## src/rtl/dac_rx_pkg.sv

```systemverilog
// dac_rx_pkg: shared types and helpers for the DAC serial receiver.
// Holds the receive FSM state type, the default frame width, the statistics
// record and a saturating 16-bit adder used by the optional statistics counters.
package dac_rx_pkg;
  typedef enum logic [1:0] {WAIT_IDLE, IDLE, SHIFT, DRAIN} rx_state_t;
  localparam int FRAME_BITS_DEF = 24;
  typedef struct packed {
    logic [15:0] frame_count;
    logic [15:0] error_count;
  } dac_rx_stats_t;
  function automatic logic [15:0] sat_add(input logic [15:0] a, input logic [1:0] b);
    logic [16:0] s;
    s = {1'b0, a} + {15'd0, b};
    return s[16] ? 16'hFFFF : s[15:0];
  endfunction
endpackage

```

## src/rtl/dac_rx_fifo.sv

```systemverilog
// dac_rx_fifo: first-word fall-through FIFO for received frames.
// Ports: clk, reset_n (async active-low); push/wdata write request;
// pop read request; rdata head entry (0 when empty); full, empty flags;
// accept high when the push request is actually written (a same-cycle pop
// frees room in a full FIFO).
module dac_rx_fifo #(
  parameter int W     = 24,
  parameter int DEPTH = 4
) (
  input  logic         clk,
  input  logic         reset_n,
  input  logic         push,
  input  logic [W-1:0] wdata,
  input  logic         pop,
  output logic [W-1:0] rdata,
  output logic         full,
  output logic         empty,
  output logic         accept
);
  localparam int AW = $clog2(DEPTH);
  logic [W-1:0]  mem_q [DEPTH];
  logic [AW-1:0] wr_q, rd_q;
  logic [AW:0]   cnt_q;
  logic          do_pop;
  assign empty  = cnt_q == '0;
  assign full   = cnt_q == (AW+1)'(DEPTH);
  assign do_pop = pop && !empty;
  assign accept = push && (!full || do_pop);
  assign rdata  = empty ? '0 : mem_q[rd_q];
  always_ff @(posedge clk or negedge reset_n) begin
    if (!reset_n) begin
      wr_q  <= '0;
      rd_q  <= '0;
      cnt_q <= '0;
    end else begin
      wr_q  <= accept ? wr_q + 1'b1 : wr_q;
      rd_q  <= do_pop ? rd_q + 1'b1 : rd_q;
      cnt_q <= cnt_q + {{AW{1'b0}}, accept} - {{AW{1'b0}}, do_pop};
    end
  end
  always_ff @(posedge clk) begin
    if (accept) mem_q[wr_q] <= wdata;
  end
endmodule

```

## src/rtl/dac_serial_receiver.sv

```systemverilog
// dac_serial_receiver: oversampling slave receiver for the 3-wire DAC programming port.
// Inputs ser_clk/ser_nsync/ser_din are synchronized into clk, MSB-first frames of
// FRAME_BITS are deserialized and well-formed frames pushed into a FWFT FIFO
// (frame_data/frame_valid/frame_ready). err_short, err_long and overflow are
// one-cycle pulses; busy is high while a frame is being shifted or drained.
// Define DAC_RX_STATS_EN to add frame_count/error_count outputs and stats_clear input.
module dac_serial_receiver
  import dac_rx_pkg::*;
#(
  parameter int FRAME_BITS  = FRAME_BITS_DEF,
  parameter int SYNC_STAGES = 2,
  parameter int FIFO_DEPTH  = 4
) (
  input  logic                  clk,
  input  logic                  reset_n,
  input  logic                  ser_clk,
  input  logic                  ser_nsync,
  input  logic                  ser_din,
  output logic [FRAME_BITS-1:0] frame_data,
  output logic                  frame_valid,
  input  logic                  frame_ready,
  output logic                  err_short,
  output logic                  err_long,
  output logic                  overflow,
  output logic                  busy
`ifdef DAC_RX_STATS_EN
  ,
  output logic [15:0]           frame_count,
  output logic [15:0]           error_count,
  input  logic                  stats_clear
`endif
);
  localparam int CW = $clog2(FRAME_BITS + 1);
  localparam logic [CW-1:0] FULL_CNT = CW'(FRAME_BITS);
  localparam int L = SYNC_STAGES - 1;
  logic [L:0] sclk_q, nsync_q, din_q;
  logic sclk_h_q, nsync_h_q, din_h_q;
  logic sclk_fall_q, nsync_fall_q, nsync_rise_q;
  logic [SYNC_STAGES+1:0] prime_q;
  rx_state_t state_q, state_d;
  logic [CW-1:0] cnt_q, cnt_d;
  logic [FRAME_BITS-1:0] sr_q, sr_d;
  logic push_q, push_d, es_q, es_d, el_q, el_d, ov_q;
  logic full, empty, accept;
  // Edge flags are registered so they line up with the history flops: the
  // level in nsync_h_q and the data in din_h_q belong to the same sample.
  // prime_q keeps WAIT_IDLE closed until the reset values have flushed out of
  // the chains, so a frame already in progress at reset release is not seen.
  always_ff @(posedge clk or negedge reset_n) begin
    if (!reset_n) begin
      sclk_q       <= '1;
      nsync_q      <= '1;
      din_q        <= '0;
      sclk_h_q     <= 1'b1;
      nsync_h_q    <= 1'b1;
      din_h_q      <= 1'b0;
      sclk_fall_q  <= 1'b0;
      nsync_fall_q <= 1'b0;
      nsync_rise_q <= 1'b0;
      prime_q      <= '0;
    end else begin
      sclk_q       <= {sclk_q[L-1:0], ser_clk};
      nsync_q      <= {nsync_q[L-1:0], ser_nsync};
      din_q        <= {din_q[L-1:0], ser_din};
      sclk_h_q     <= sclk_q[L];
      nsync_h_q    <= nsync_q[L];
      din_h_q      <= din_q[L];
      sclk_fall_q  <= sclk_h_q & ~sclk_q[L];
      nsync_fall_q <= nsync_h_q & ~nsync_q[L];
      nsync_rise_q <= ~nsync_h_q & nsync_q[L];
      prime_q      <= {prime_q[SYNC_STAGES:0], 1'b1};
    end
  end
  always_comb begin
    state_d = state_q;
    cnt_d   = cnt_q;
    sr_d    = sr_q;
    push_d  = 1'b0;
    es_d    = 1'b0;
    el_d    = 1'b0;
    case (state_q)
      WAIT_IDLE: state_d = (prime_q[SYNC_STAGES+1] && nsync_h_q) ? IDLE : WAIT_IDLE;
      IDLE: if (nsync_fall_q) begin
        state_d = SHIFT;
        cnt_d   = '0;
        sr_d    = '0;
      end
      // A frame end wins over a coincident serial clock edge.
      SHIFT: if (nsync_rise_q) begin
        state_d = IDLE;
        push_d  = cnt_q == FULL_CNT;
        es_d    = cnt_q != '0 && cnt_q != FULL_CNT;
      end else if (sclk_fall_q && !nsync_h_q) begin
        if (cnt_q == FULL_CNT) begin
          el_d    = 1'b1;
          state_d = DRAIN;
        end else begin
          sr_d  = {sr_q[FRAME_BITS-2:0], din_h_q};
          cnt_d = cnt_q + 1'b1;
        end
      end
      default: state_d = nsync_rise_q ? IDLE : DRAIN;
    endcase
  end
  always_ff @(posedge clk or negedge reset_n) begin
    if (!reset_n) begin
      state_q <= WAIT_IDLE;
      cnt_q   <= '0;
      sr_q    <= '0;
      push_q  <= 1'b0;
      es_q    <= 1'b0;
      el_q    <= 1'b0;
      ov_q    <= 1'b0;
    end else begin
      state_q <= state_d;
      cnt_q   <= cnt_d;
      sr_q    <= sr_d;
      push_q  <= push_d;
      es_q    <= es_d;
      el_q    <= el_d;
      ov_q    <= push_q & ~accept;
    end
  end
  dac_rx_fifo #(.W(FRAME_BITS), .DEPTH(FIFO_DEPTH)) u_fifo (
    .clk    (clk),
    .reset_n(reset_n),
    .push   (push_q),
    .wdata  (sr_q),
    .pop    (frame_ready),
    .rdata  (frame_data),
    .full   (full),
    .empty  (empty),
    .accept (accept)
  );
  assign frame_valid = ~empty;
  assign err_short   = es_q;
  assign err_long    = el_q;
  assign overflow    = ov_q;
  assign busy        = state_q == SHIFT || state_q == DRAIN;
`ifdef DAC_RX_STATS_EN
  dac_rx_stats_t st_q;
  always_ff @(posedge clk or negedge reset_n) begin
    if (!reset_n) st_q <= '0;
    else if (stats_clear) st_q <= '0;
    else begin
      st_q.frame_count <= sat_add(st_q.frame_count, {1'b0, accept});
      st_q.error_count <= sat_add(st_q.error_count, {1'b0, es_q} + {1'b0, el_q} + {1'b0, ov_q});
    end
  end
  assign frame_count = st_q.frame_count;
  assign error_count = st_q.error_count;
`endif
endmodule

```

## config.mk

```make
export PLATFORM = asap7
export DESIGN_NAME = dac_serial_receiver
export DESIGN_NICKNAME = d
export VERILOG_FILES = /design/src/rtl/dac_rx_pkg.sv /design/src/rtl/dac_rx_fifo.sv /design/src/rtl/dac_serial_receiver.sv
export SDC_FILE = /design/constraint.sdc
export NUM_CORES = 1
export LEC_CHECK = 0
export CAP_MARGIN = 0
export CORE_MARGIN = 0.5
export CORE_UTILIZATION = 45
export CORNER = TC
export CTS_CLUSTER_SIZE = 24
export DETAILED_ROUTE_END_ITERATION = 10
export DONT_BUFFER_PORTS = 1
export GPL_TIMING_DRIVEN = 0
export PLACE_DENSITY_LB_ADDON = 0.05
export SKIP_CTS_REPAIR_TIMING = 1
export SYNTH_ARGS = -nofsm -noshare
export SYNTH_HDL_FRONTEND = slang
export SYNTH_SLANG_ARGS = --single-unit
```

## constraint.sdc

```tcl
# times in ps, capacitances in fF
create_clock -name clk -period 390 [get_ports clk]
set_input_delay 0 -clock clk [delete_from_list [all_inputs] [get_ports clk]]
set_output_delay 0 -clock clk [all_outputs]
set_load 1 [all_outputs]
```

==> reports/results.tsv, run 1 <==
metric	value	unit
status	completed	
grt_overflow	0	
wl_m3	1213	um
yosys.area_share.simple	16.68	%
ir_worst_vdd	3.620	mV
cp_max_fo	10	
yosysSeqAreaShare	48.00	%
finalClockSkew	6.241	ps
cts_tree	done	
synth_xor_area_share	1.078	%
vias_per_cell	7.382	
crit_required	458	ps
slew_headroom	53.19	%
clock_sinks	154	
final_max_slew_viol_count	0	
arrival	400	ps
fin_cells	952	
synth_adder_area_share	0.1960	%
critPathKind	flip-flop to flip-flop	
drtIter0Drc	156	
rsz0062_at_grt	false	
cts_buffer_depth	2	
port-buffer-count	0	
leakagePower	0.1025	uW
hp-class	primary input to flip-flop	
yosysTopAreaCell	DFFHQNx1	
setup_ws	58.63	ps
synth_commonest_cells	AOI21x1, DFFHQNx1, AND3x1	
coreArea	228.6	um2
cap_violations	0	
dieArea	262.8	um2
dp_cells	887	
worst_setup_path_start_kind	flip-flop	
dp_hpwl	1611	um
min_period_over_period	84.97	%
drc	0	
syn_avg_cell_area	0.1452	um2
cts.clk_slew.worst_paths	16	ps
clock-root-buffer	BUFx4	
pre_cts_ws	59.47	ps
grt_pass1_vias	6511	
first_pass_iters	3	
synth_most_common_cell	AOI21x1	
synth_async_sr_flop_share	37.66	%
drtAntennaViolNets	0	
min_period	331.4	ps
ioPinCount	35	
synthToLayoutAreaGrowth	12.91	%
final_core_util	51.43	%
fp.dieW	16.21	um
synthTopCellsByArea	DFFHQNx1, DFFASRHQNx1, AOI21x1	
multiInputGateArea	45.50	um2
antenna_cells	0	
vias	7028	
setup_viol	0	
drive_gt1_share	28.81	%
worst_pin_slew	149.8	ps
synth_top_area_share	26.88	%
grt_pass1_wl	3468	um
synth_comb_area_leader	compound AO/OA/AOI/OAI gates	
clock_latency	85	ps
track_usage	10.71	%
nFillCells	1208	
hold_violations	0	
cellPowerDensity	10920	nW/um2
initial_utilization	45.55	%
synthCells	717	
rows	56	
synth_compound_area_share	25.75	%
cts-buffers-inserted	17	
die_h	16.21	um
max_freq	3.018	GHz
netlist_area	104.1	um2
synth_seq_cells	154	
drt-wirelength-per-cell	2.400	um
routed-wl-m4	131	um
wl_m2	894	um
gp_congestion	0.5483	
seq_area	49.98	um2
grt_max_degree	59	
ys_warn_count	1	
endpoint_kind	flip-flop	
htree_levels	4	
drt-total-wl	2285	um
ys_types	35	
fin_nets	834	
setup_tns	0	ps
ys.flop_type	DFFHQNx1	
[critical path: stages, from the launching register on]
cell	delay, ps
DFFASRHQNx1	80
NAND3x1	43
NAND3x1	47
OA21x2	33
NOR2x1	14
FAx1	27
XNOR2x2	43
XNOR2x2	28
[logic make-up (layout without fill, tap and decap cells)]
kind of cell | count (synthesis) | in the layout
AO/OA/AOI/OAI | 234 | 234
AND/OR/NAND/NOR | 184 | 184
flip-flops | 154 | 154
buffers and inverters | 136 | 201
XOR/XNOR | 7 | 7
adder cells (fa/ha/maj) | 1 | 1
other | 1 | 59
[layer usage]
layer | GRT usage, % | vias up | part of all wire, %
M6 | 0 | 0 | 0
M4 | 1.959 | 49 | 5.7
M3 | 23.21 | 310 | 53
M7 | 0 | - | 0
M2 | 24.27 | 4012 | 39
M1 | - | 2657 | -
M5 | 2.509 | 0 | 2.0
[cells in the final DEF (no fill, tap or decap), types with 2 or more instances in the layout]
cell,netlist,layout
AND2x2,4,4
AND2x4,2,2
AND3x1,79,79
AND4x1,4,4
AND5x1,2,2
AO21x1,4,4
AO221x1,3,3
AOI211x1,2,2
AOI21x1,99,99
BUFx10,0,16
BUFx12f,2,2
BUFx2,41,75
BUFx3,9,9
BUFx6f,6,6
BUFx8,0,3
DFFASRHQNx1,58,58
DFFHQNx1,96,96
INVx1,77,77
INVx4,0,4
INVx5,0,4
NAND2x1,53,53
NAND3x1,2,2
NOR2x1,5,5
OA211x2,50,50
OA21x2,49,49
OAI21x1,25,25
OR2x2,2,2
OR3x1,2,2
OR5x1,26,26
TIEHIx1,1,59
XNOR2x2,6,6
[where the power goes]
part	internal [uW]	total [uW]	switching, uW
Sequential	431	452	21.5
Combinational	202	427	225
Clock	210	405	194
[state kept, by name (all words and copies together), names as in the netlist, 2 cells and up]
| name | cells |
|---|---|
| cnt_q | 5 |
| din_q | 2 |
| nsync_q | 2 |
| prime_q | 4 |
| sclk_q | 2 |
| sr_q | 24 |
| state_q | 2 |
| u_fifo.cnt_q | 3 |
| u_fifo.mem_q | 96 |
| u_fifo.rd_q | 2 |
| u_fifo.wr_q | 2 |
[cell type report]
| cell class | count | area share [%] |
|---|---|---|
| Sequential cell | 154 | 42.51 |
| Multi-Input combinational cell | 426 | 38.70 |
| Buffer | 58 | 4.402 |
| Clock buffer | 21 | 3.199 |
| Inverter | 78 | 2.914 |
| Tap cell | 112 | 2.778 |
| Timing Repair Buffer | 33 | 2.220 |
| Tie cell | 59 | 2.195 |
| Clock inverter | 11 | 1.079 |
[final timing paths]
path,end,slack [ps],depth (start not counted),from
worst min register to register,sclk_q[1],45,1,sclk_q[0]
worst min-delay path,u_fifo.cnt_q[1],3,6,frame_ready
min in group asynchronous,din_q[1],4,6,reset_n
worst max-delay path,u_fifo.cnt_q[2],59,7,u_fifo.cnt_q[1]
worst max register to register,u_fifo.cnt_q[2],59,7,u_fifo.cnt_q[1]
max in group asynchronous,sclk_q[1],321,6,reset_n
[stage by stage]
stage	hold WS, ps	power (uW)	instance area [um2]
floorplan	-26.67	816.3	106.7
global placement	-19.69	877.4	109.9
detailed placement	-19.76	880.8	109.9
CTS	-111.7	1278	115.0
global route	1.837	1324	117.6
finish	2.867	1284	117.6
No activity file was read; power rests on OpenSTA's default activity.
==> run 2: changes to the inputs <==
- clock period: 390 -> 310 ps (I/O delays scaled with it)
==> run 2 against run 1 <==
Hold slack got worse by 0.48 ps. Critical path depth fell by 2. Clock-buffer cell count did not move. Cell area increased by 0.98%. Register-to-register slack worse by 47 ps. Sequential power is 25% higher. First-iteration DRC count down 18%. Critical path type is now flip-flop to output pin.
==> reports/results.tsv, run 2 (synthesized netlist as in run 1, its figures left out) <==
metric	value	unit	change
final_core_util	51.93	%	+0.50 points
min_period_over_period	97.87	%	
ir_worst_vdd	4.622	mV	+28%
endpoint_kind	output pin		
cts.clk_slew.worst_paths	17	ps	about the same
grt_max_degree	59		unchanged
critPathKind	flip-flop to output pin		
rr_startpoint	u_fifo.cnt_q[1]		
first_pass_iters	4		+1
status	completed		
crit_required	310	ps	-148 ps
reg_top3	u_fifo.mem_q x96, sr_q x24, cnt_q x5		
grt_pass1_vias	6511		unchanged
track_usage	10.71	%	unchanged
drc	0		unchanged
drtIter0Drc	128		-18%
final_max_slew_viol_count	0		unchanged
fin_nets	843		+1.1%
cts_buffer_depth	2		unchanged
cap_violations	0		unchanged
arrival	303	ps	-96 ps
cp_max_fo	10		unchanged
final_common_cell	AOI21x1		
hp-class	primary input to asynchronous set/reset pin		
initial_utilization	45.55	%	unchanged
clock-root-buffer	BUFx4		
layout_common_cells	AOI21x1, DFFHQNx1, AND3x1		
drt-total-wl	2290	um	+0.22%
dpl_cell_area	109.9	um2	unchanged
ioPinCount	35		unchanged
regMostFlops	u_fifo.mem_q		
rows	56		unchanged
max_freq	3.296	GHz	
gp_congestion	0.5483		unchanged
critPathTopFamily	buffers and inverters		
coreArea	228.6	um2	unchanged
nFillCells	1204		-0.33%
port-buffer-count	0		unchanged
antenna_cells	0		unchanged
largest_reg_flops	96		unchanged
fp.dieW	16.21	um	unchanged
drt-wirelength-per-cell	2.383	um	-0.72%
worst_pin_slew	92.41	ps	-57.39 ps
min_period	303.4	ps	
grt_pass1_wl	3468	um	unchanged
cellPowerDensity	13870	nW/um2	+27%
vias	7072		+0.63%
cts_tree	done		
drive_gt1_share	29.68	%	+0.87 points
hold_violations	0		unchanged
finalClockSkew	5.910	ps	-0.3307 ps
final_area	118.7	um2	+0.98%
die_h	16.21	um	unchanged
clock_sinks	154		unchanged
cp_num_buf_inv	2		+2
setup_viol	0		unchanged
dp_hpwl	1611	um	unchanged
drtAntennaViolNets	0		unchanged
vias_per_cell	7.359		-0.32%
path_common_cell	BUFx2		
htree_levels	4		unchanged
leakagePower	0.1045	uW	+1.9%
grt_overflow	0		unchanged
dieArea	262.8	um2	unchanged
cts-buffers-inserted	17		unchanged
synthToLayoutAreaGrowth	14.02	%	
cpMaxStageDelayCell	DFFASRHQNx1		
cpPeakStageDelay	57	ps	-23 ps
crit_start	u_fifo.rd_q[0]		
worst_setup_path_start_kind	flip-flop		
rsz0062_at_grt	true		
slew_headroom	71.12	%	+18 points
worstPathCellList	BUFx2 > BUFx2 > NAND2x1 > OA211x2 > OA21x2		
clock_latency	84	ps	about the same
==> run 2: path summary, 6_finish.rpt <==
path                                        to  slack, ps  depth (start not counted)
min in group clk               u_fifo.cnt_q[1]          2                          6
max                             frame_data[22]          7                          5
min reg2reg                          sclk_q[1]         46                          1
max in group asynchronous            sclk_q[1]        240                          6
max reg2reg                u_fifo.mem_q[2][20]         11                          7
min                                   din_q[1]          2                          6
==> run 2: metrics by stage <==
stage	total power (uW)	instances	hold WS (ps)	setup TNS [ps]	setup slack (ps)
after floorplan	1027	775	-26.67	0	4.674
after global placement	1104	887	-19.69	-13.98	-13.98
after detailed placement	1108	887	-19.76	-20.53	-20.53
after CTS	1608	919	-111.7	-414.5	-24.05
after global routing	1697	961	1.079	-18.80	-2.653
final	1647	961	2.390	0	6.603
==> run 2: worst register-to-register path, stage delays in order, from the launching register on <==
cell         delay, ps
DFFASRHQNx1         71
BUFx3               29
AND2x4              23
AOI211x1            42
BUFx3               46
BUFx3               33
AND3x1              26
AOI21x1             13
==> run 2: layout make-up <==
type                       count  area (um2)  area share [%]
buffer                        58       5.293           4.458
clock buffer                  21       3.762           3.168
clock inverter                11       1.268           1.068
inverter                      78       3.426           2.886
multi-input combinational    426       45.64           38.44
sequential                   154       49.98           42.10
tap                          112       3.266           2.751
tie                           59       2.581           2.174
timing repair buffer          42       3.514           2.960
==> run 2: metal layers <==
metal	vias to the layer above	part of all wire [%]	routed length, um	track usage (%)
M7	-	0	0	0
M6	0	0	0	0
M5	0	2.1	47	2.509
M4	51	5.8	133	1.959
M3	297	53	1215	23.21
M2	4050	39	893	24.27
M1	2674	-	-	-
==> run 2: where the power goes <==
part           internal, uW  total [uW]  switching [uW]
Sequential              542         567            25.1
Combinational           277         570             293
Clock                   265         510             245
==> run 3: changes to the inputs <==
- PLACE_DENSITY_LB_ADDON: 0.05 -> 0.3
- RECOVER_POWER: default -> 100
==> run 3 against run 2 <==
Die area stayed put. Worst setup slack worse by 5.8 ps. Wire length decreased by 1.6%. Critical endpoint is now u_fifo.cnt_q[2]. Largest cell class unchanged.
==> reports/results.tsv, run 3 (synthesized netlist as in run 1, its figures left out) <==
metric	value	unit	change
drtIter0Drc	131		+2.3%
hp-class	primary input to flip-flop		
cts_buffer_depth	2		unchanged
vias_per_cell	7.350		-0.12%
clock-root-buffer	BUFx4		
pre_cts_ws	-16.51	ps	+4.018 ps
dp_hpwl	1566	um	-2.8%
regMostFlops	u_fifo.mem_q		
cpMaxStageDelayCell	DFFASRHQNx1		
dieArea	262.8	um2	unchanged
final_max_slew_viol_count	0		unchanged
seq_area	49.98	um2	unchanged
fp.dieW	16.21	um	unchanged
min_period_over_period	99.73	%	+1.9 points
coreArea	228.6	um2	unchanged
cp_max_fo	10		unchanged
nFillCells	1126		-6.5%
status	completed		
worst_pin_slew	263.1	ps	+170.7 ps
fin_nets	842		-0.12%
drt-total-wl	2254	um	-1.6%
finalPower	1687	uW	+2.4%
dp_cells	887		unchanged
cts.clk_slew.worst_paths	18	ps	about the same
setup_viol	0		unchanged
grt_max_degree	59		unchanged
rsz0062_at_grt	true		
grt_overflow	0		unchanged
wl_m2	830	um	-7.1%
cellPowerDensity	14180	nW/um2	+2.2%
port-buffer-count	0		unchanged
leakagePower	0.1047	uW	+0.24%
largest_reg_flops	96		unchanged
drt-wirelength-per-cell	2.348	um	-1.5%
arrival	379	ps	+75 ps
die_h	16.21	um	unchanged
wl_m3	1202	um	-1.1%
clock_sinks	154		unchanged
drc	0		unchanged
hold_violations	0		unchanged
path_common_cell	XNOR2x2		
min_period	309.2	ps	+5.782 ps
gp_congestion	0.5711		+4.2%
vias	7056		-0.23%
synthToLayoutAreaGrowth	14.23	%	
htree_levels	4		unchanged
rows	56		unchanged
worstPathCellList	NAND3x2 > NAND3x1 > OA21x2 > NOR2x1 > FAx1 > XNOR2x2 > XNOR2x2		
cp_num_buf_inv	0		-2
finalClockSkew	5.939	ps	+0.02943 ps
grt_pass1_wl	3430	um	-1.1%
reg_top3	u_fifo.mem_q x96, sr_q x24, cnt_q x5		
critPathTopFamily	simple AND/OR/NAND/NOR gates		
multiInputGateArea	45.58	um2	-0.13%
initial_utilization	45.55	%	unchanged
clock_latency	85	ps	about the same
first_pass_iters	3		-1
track_usage	10.55	%	-0.16 points
cpPeakStageDelay	79	ps	+22 ps
final_core_util	52.03	%	+0.096 points
max_freq	3.234	GHz	-1.9%
fin_cells	960		-0.10%
cts-buffers-inserted	17		unchanged
routed-wl-m4	189	um	+42%
drtAntennaViolNets	0		unchanged
cts_tree	done		
endpoint_kind	flip-flop		
critPathKind	flip-flop to flip-flop		
antenna_cells	0		unchanged
setup_ws	0.8216	ps	-5.782 ps
worst_setup_path_start_kind	flip-flop		
slew_headroom	17.77	%	-53 points
layout_common_cells	AOI21x1, DFFHQNx1, AND3x1		
crit_required	380	ps	+70 ps
final_common_cell	AOI21x1		
cap_violations	0		unchanged
ir_worst_vdd	6.087	mV	+32%
ioPinCount	35		unchanged
drive_gt1_share	29.48	%	-0.20 points
grt_pass1_vias	6391		-1.8%
[run 3: changes by cell type in the layout (fill, tap and decap cells not counted), moves of 2 or more]
cell | before | now
BUFx4f | 0 | 4
INVx4 | 4 | 0
BUFx3 | 19 | 16
BUFx8 | 3 | 0
INVx3 | 1 | 4
BUFx2 | 71 | 69
BUFx4 | 1 | 3
[run 3: worst paths after layout]
| kind | endpoint | start | slack [ps] | cells after the start |
|---|---|---|---|---|
| min | nsync_q[0] | ser_nsync | 18 | 7 |
| min in group asynchronous | prime_q[0] | reset_n | 56 | 6 |
| max in group asynchronous | sclk_q[0] | reset_n | 145 | 6 |
| max reg2reg | u_fifo.cnt_q[2] | u_fifo.cnt_q[0] | 0.8 | 7 |
| max | u_fifo.cnt_q[2] | u_fifo.cnt_q[0] | 0.8 | 7 |
| min reg2reg | sclk_fall_q | sclk_h_q | 46 | 1 |
[run 3: metrics by stage]
step / hold slack [ps] / instance area [um2] / TNS (ps)
3_5_place_dp: -20.05 / 109.9 / -16.51
3_3_place_gp: -19.99 / 109.9 / -10.70
5_1_grt: 12.91 / 118.9 / -25.08
6_report: 17.73 / 118.9 / 0
2_1_floorplan: -26.67 / 106.7 / 0
4_1_cts: -111.7 / 115.5 / -298.7
[run 3: worst min-delay path: stages]
cell and delay (ps):
BUFx2 15, BUFx2 17, BUFx2 17, BUFx2 17, BUFx2 17, BUFx2 17, BUFx2 17
[run 3: area by class of cell]
class	count	share of cell area, %
Sequential cell	154	42.02
Clock buffer	22	3.653
Clock inverter	10	0.9929
Buffer	58	4.511
Inverter	78	2.868
Multi-Input combinational cell	426	38.32
Timing Repair Buffer	41	2.721
Tap cell	112	2.746
Tie cell	59	2.170
[run 3: per-layer routing]
| layer | vias to the layer above | global-route usage [%] | part of all wire, % |
|---|---|---|---|
| M1 | 2672 | - | - |
| M2 | 4003 | 23.50 | 37 |
| M3 | 344 | 23.03 | 53 |
| M4 | 37 | 2.767 | 8.4 |
| M5 | 0 | 1.858 | 1.4 |
| M6 | 0 | 0 | 0 |
| M7 | - | 0 | 0 |
[run 3: report_power, final]
group	switching [uW]	internal, uW
clock	247	306
combinational	297	274
sequential	20.9	542
total	565	1120
